[src/rtl/lc3b_types.sv]
// Shared LC-3b memory-interface types used by the caches and the arbiter.
package lc3b_types;

  typedef logic [15:0]  lc3b_word;
  typedef logic [127:0] lc3b_memband;

endpackage : lc3b_types

[src/rtl/cache_arbiter.sv]
// Round-robin arbiter that lets the I-cache and D-cache share one physical memory port.
// A grant lasts for one memory transaction and always returns through IDLE.
module cache_arbiter
  import lc3b_types::*;
(
  input  logic        clk,
  input  logic        rst,

  input  lc3b_word    icache_pmem_address,
  input  logic        icache_pmem_read,
  input  logic        icache_pmem_write,
  input  lc3b_memband icache_pmem_wdata,
  output lc3b_memband icache_pmem_rdata,
  output logic        icache_pmem_resp,

  input  lc3b_word    dcache_pmem_address,
  input  logic        dcache_pmem_read,
  input  logic        dcache_pmem_write,
  input  lc3b_memband dcache_pmem_wdata,
  output lc3b_memband dcache_pmem_rdata,
  output logic        dcache_pmem_resp,

  output lc3b_word    pmem_address,
  output logic        pmem_read,
  output logic        pmem_write,
  output lc3b_memband pmem_wdata,
  input  lc3b_memband pmem_rdata,
  input  logic        pmem_resp
);

  typedef enum logic [1:0] {
    IDLE    = 2'd0,
    GRANT_I = 2'd1,
    GRANT_D = 2'd2
  } state_t;

  state_t state;
  logic   last_grant;  // 0 = I-cache, 1 = D-cache
  logic   i_req;
  logic   d_req;

  assign i_req = icache_pmem_read | icache_pmem_write;
  assign d_req = dcache_pmem_read | dcache_pmem_write;

  always_ff @(posedge clk) begin
    if (rst) begin
      state      <= IDLE;
      last_grant <= 1'b1;
    end else begin
      case (state)
        IDLE: begin
          if (i_req && (!d_req || last_grant)) begin
            state      <= GRANT_I;
            last_grant <= 1'b0;
          end else if (d_req) begin
            state      <= GRANT_D;
            last_grant <= 1'b1;
          end
        end
        GRANT_I: if (pmem_resp || !i_req) state <= IDLE;
        GRANT_D: if (pmem_resp || !d_req) state <= IDLE;
        default: state <= IDLE;
      endcase
    end
  end

  // Read data is a plain broadcast; only the resp strobe tells a cache it is for it.
  assign icache_pmem_rdata = pmem_rdata;
  assign dcache_pmem_rdata = pmem_rdata;

  always_comb begin
    pmem_address     = '0;
    pmem_read        = 1'b0;
    pmem_write       = 1'b0;
    pmem_wdata       = '0;
    icache_pmem_resp = 1'b0;
    dcache_pmem_resp = 1'b0;
    case (state)
      GRANT_I: begin
        pmem_address     = icache_pmem_address;
        pmem_read        = icache_pmem_read;
        pmem_write       = icache_pmem_write;
        pmem_wdata       = icache_pmem_wdata;
        icache_pmem_resp = pmem_resp & ~rst;
      end
      GRANT_D: begin
        pmem_address     = dcache_pmem_address;
        pmem_read        = dcache_pmem_read;
        pmem_write       = dcache_pmem_write;
        pmem_wdata       = dcache_pmem_wdata;
        // A reset in the grant cycle abandons the transaction, so suppress the resp.
        dcache_pmem_resp = pmem_resp & ~rst;
      end
      default: ;
    endcase
  end

endmodule : cache_arbiter
[config.mk]
export PLATFORM = asap7
export DESIGN_NAME = cache_arbiter
export DESIGN_NICKNAME = d
export VERILOG_FILES = /design/src/rtl/lc3b_types.sv /design/src/rtl/cache_arbiter.sv
export SDC_FILE = /design/constraint.sdc
export NUM_CORES = 1
export LEC_CHECK = 0
export ABC_AREA = 1
export BUFFER_PORTS_ARGS = -buffer_cell BUFx2_ASAP7_75t_R
export CAP_MARGIN = 20
export CORE_AREA = 0.5 0.5 28 28.2
export CORNER = TC
export CTS_CLUSTER_SIZE = 25
export DETAILED_ROUTE_END_ITERATION = 6
export DIE_AREA = 0 0 28.5 28.7
export SYNTH_ARGS = -nofsm -noshare
export SYNTH_HDL_FRONTEND = slang
export SYNTH_SLANG_ARGS = --single-unit
export TNS_END_PERCENT = 5
[constraint.sdc]
# times in ps, capacitances in fF
create_clock -name clk -period 330 [get_ports clk]
set_clock_uncertainty 20 [all_clocks]
set_input_delay 66 -clock clk [delete_from_list [all_inputs] [get_ports clk]]
set_output_delay 66 -clock clk [all_outputs]
set_load 10 [all_outputs]
==> impl_metrics.json <==
{
  "drt_iter0_drc": 63,
  "required_ps": 244,
  "yosysTopAreaCell": "AO22x2",
  "cts-root-buf": "BUFx8",
  "wl_mm": 4.041,
  "core_um2": 755.5,
  "cts_buffers": 3,
  "ys_seq_area_frac": 0.01852,
  "max_slew.worst_pin.slew_ps": 61.46,
  "vias": 5607,
  "path_clk_slew_ps": 9,
  "synth_fp_nets": 887,
  "avgViaCountPerCell": 6.162,
  "cts_num_sinks": 3,
  "r2r_end": "state[1]",
  "drc_errors": 0,
  "hold_class": "primary input to flop",
  "dieArea_um2": 818.0,
  "grt.busiest_layer": "M3",
  "fmax_mhz": 2916,
  "grtUsagem2": 0.08174,
  "status": "complete, but fails checks",
  "m4WireLength_um": 846,
  "p_leak_nw": 98.55,
  "fin_area_um2": 81.17,
  "dpl.hpwl_mm": 3.517,
  "ys_top_cells_by_area": "AO22x2 40%, BUFx2 40%, BUFx6f 4.9%",
  "clock_latency_ps": 41,
  "cp_num_buf_inv": 4,
  "grtUsagem3": 0.09733,
  "ys.flop_type": "DFFHQNx1",
  "cts_tree": "built",
  "cts_buffer_depth": 2,
  "violations": "negative setup slack",
  "arrival_ps": 257,
  "async_flop_share": 0,
  "post_drt_wl_per_cell_um": 4.441,
  "wl_m3_mm": 1.606,
  "synth.avg_cell_area_um2": 0.1018,
  "gp_congestion": 0.6081,
  "hold_viol": 0,
  "nets": 1078,
  "fin_ws_ps": -12.89,
  "area_growth_pct": 71.87,
  "ant_nets": 0,
  "crit_family": "buffers and inverters",
  "grt_pass1_wl_mm": 4.928,
  "ys_warn_count": 1,
  "io_buffers": 442,
  "criticalPathCategory": "flop to output port",
  "grt_max_degree": 56,
  "startpoint_type": "flop",
  "ys_ff_latch": 3,
  "synth.most_common_cell": "BUFx2",
  "grt_pass1_vias": 5460,
  "maxCapViolCount": 0,
  "m4_usage": 0.06197,
  "slowest_stage": "DFFHQNx1",
  "min_to": "state[0]",
  "syn_area_um2": 47.23,
  "die_height_um": 28.70,
  "grt.total_usage": 0.05522,
  "syn_inst": 464,
  "rrSetupSlack_ps": 95,
  "utilization": 0.1074,
  "ios": 827,
  "finalSetupViolCount": 142,
  "gr-total-overflow": 0,
  "final.setup.tns_ps": -1154,
  "crit_top_cell": "BUFx12f",
  "rr_worst_depth": 8,
  "period_needed_ps": 342.9,
  "hold_path_startpoint": "rst",
  "synth_commonest_cells": "258 x BUFx2, 130 x AO22x2, 16 x AO22x1, 16 x BUFx6f, 10 x BUFx4f",
  "die_x_um": 28.50,
  "wl_m2_mm": 1.098,
  "rows": 102,
  "vdd_ir_drop_max_uv": 3696,
  "postCtsHoldBufs": 0,
  "slew_headroom": 0.8079,
  "report.final.slew_viol_count": 0,
  "n_fill_cell": 2834,
  "n_antenna_cell": 0,
  "initial_core_util": 0.06251,
  "synth_top_area_share": 0.4014,
  "layout-drive-gt1-share": 0.9434,
  "hold_depth": 2,
  "power_density_nw_per_um2": 12120,
  "htreeDepth": 1,
  "r2r-start": "state[0]",
  "synth.distinct_cells": 21,
  "period_share": 1.039,
  "rsz0062_at_grt": "yes",
  "fin_hold_ws_ps": 20.30,
  "startpoint": "state[0]",
  "worstPathCellList": "INVx2 > NOR2x2 > BUFx12f > BUFx12f > AO22x2 > BUFx6f",
  "cp_slowest_stage_delay_ps": 59,
  "placed_area_um2": 66.32,
  "crit_cells": 6,
  "cp_max_fo": 17,
  "end_kind": "output port",
  "dr.pass1.iters": 4
}
-- where the power goes --
group / internal [mW] / total (mW) / switching, mW
combinational: 0.389 / 0.927 / 0.538
sequential: 0.0143 / 0.0160 / 0.00170
clock: 0.0335 / 0.0405 / 0.00705
-- flip-flops by register name, summed over array words and instances, names as in the netlist --
register / cells
state: 2
last_grant: 1
-- placed cells by master (no fill, tap or decap), types with 2 or more instances in the layout --
cell	count
BUFx8	4
BUFx12f	15
NAND2x1	5
NOR2x1	4
BUFx2	295
BUFx6f	137
OAI21x1	2
AO22x1	13
NOR2x2	2
BUFx4f	19
AOI21x1	3
AND3x1	2
BUFx3	7
INVx1	3
DFFHQNx1	3
AO22x2	133
-- final cells by class --
| type | count | area, um^2 | share of cell area |
|---|---|---|---|
| Timing Repair Buffer | 474 | 48.67 | 0.5996 |
| Multi-Input combinational cell | 168 | 23.30 | 0.2870 |
| Tap cell | 256 | 7.465 | 0.09197 |
| Sequential cell | 3 | 0.8748 | 0.01078 |
| Clock buffer | 4 | 0.5978 | 0.007365 |
| Inverter | 5 | 0.2624 | 0.003233 |
-- metal layers --
| layer | vias up | part of all wire |
|---|---|---|
| M6 | 8 | 0.023 |
| M5 | 175 | 0.096 |
| M2 | 2478 | 0.27 |
| M1 | 1780 | - |
| M4 | 448 | 0.21 |
| M7 | - | 0.0025 |
| M3 | 718 | 0.40 |
-- cell families after synthesis --
family	count (synthesis)	synth area share
compound gates	152	0.4600
buf+inv	293	0.4890
flops	3	0.01852
simple gates	16	0.03242
-- through the flow --
| step | instances | power [mW] | setup WS, ps |
|---|---|---|---|
| 3_5_place_dp | 893 | 0.7555 | 2.880 |
| 3_3_place_gp | 893 | 0.7562 | 2.170 |
| 5_1_grt | 910 | 1.011 | -24.31 |
| 2_1_floorplan | 464 | 0.7880 | 47.52 |
| 6_report | 910 | 0.9833 | -12.89 |
| 4_1_cts | 906 | 0.9846 | -13.80 |
-- how the worst max path moves through the flow --
stage,endpoint
floorplan,pmem_wdata[100]
global route,pmem_wdata[61]
CTS,pmem_wdata[5]
global placement,pmem_wdata[43]
detailed placement,pmem_wdata[78]
finish,pmem_wdata[50]
-- what timing repair did --
| action | CTS | global route |
|---|---|---|
| resized for setup | 462 | 13 |
| setup endpoints to repair | 148 | 148 |
| setup buffers | 4 | 1 |
| gates cloned | 5 | 3 |
| pin swaps | 78 | 61 |
Power figures use the tool's default switching activity.
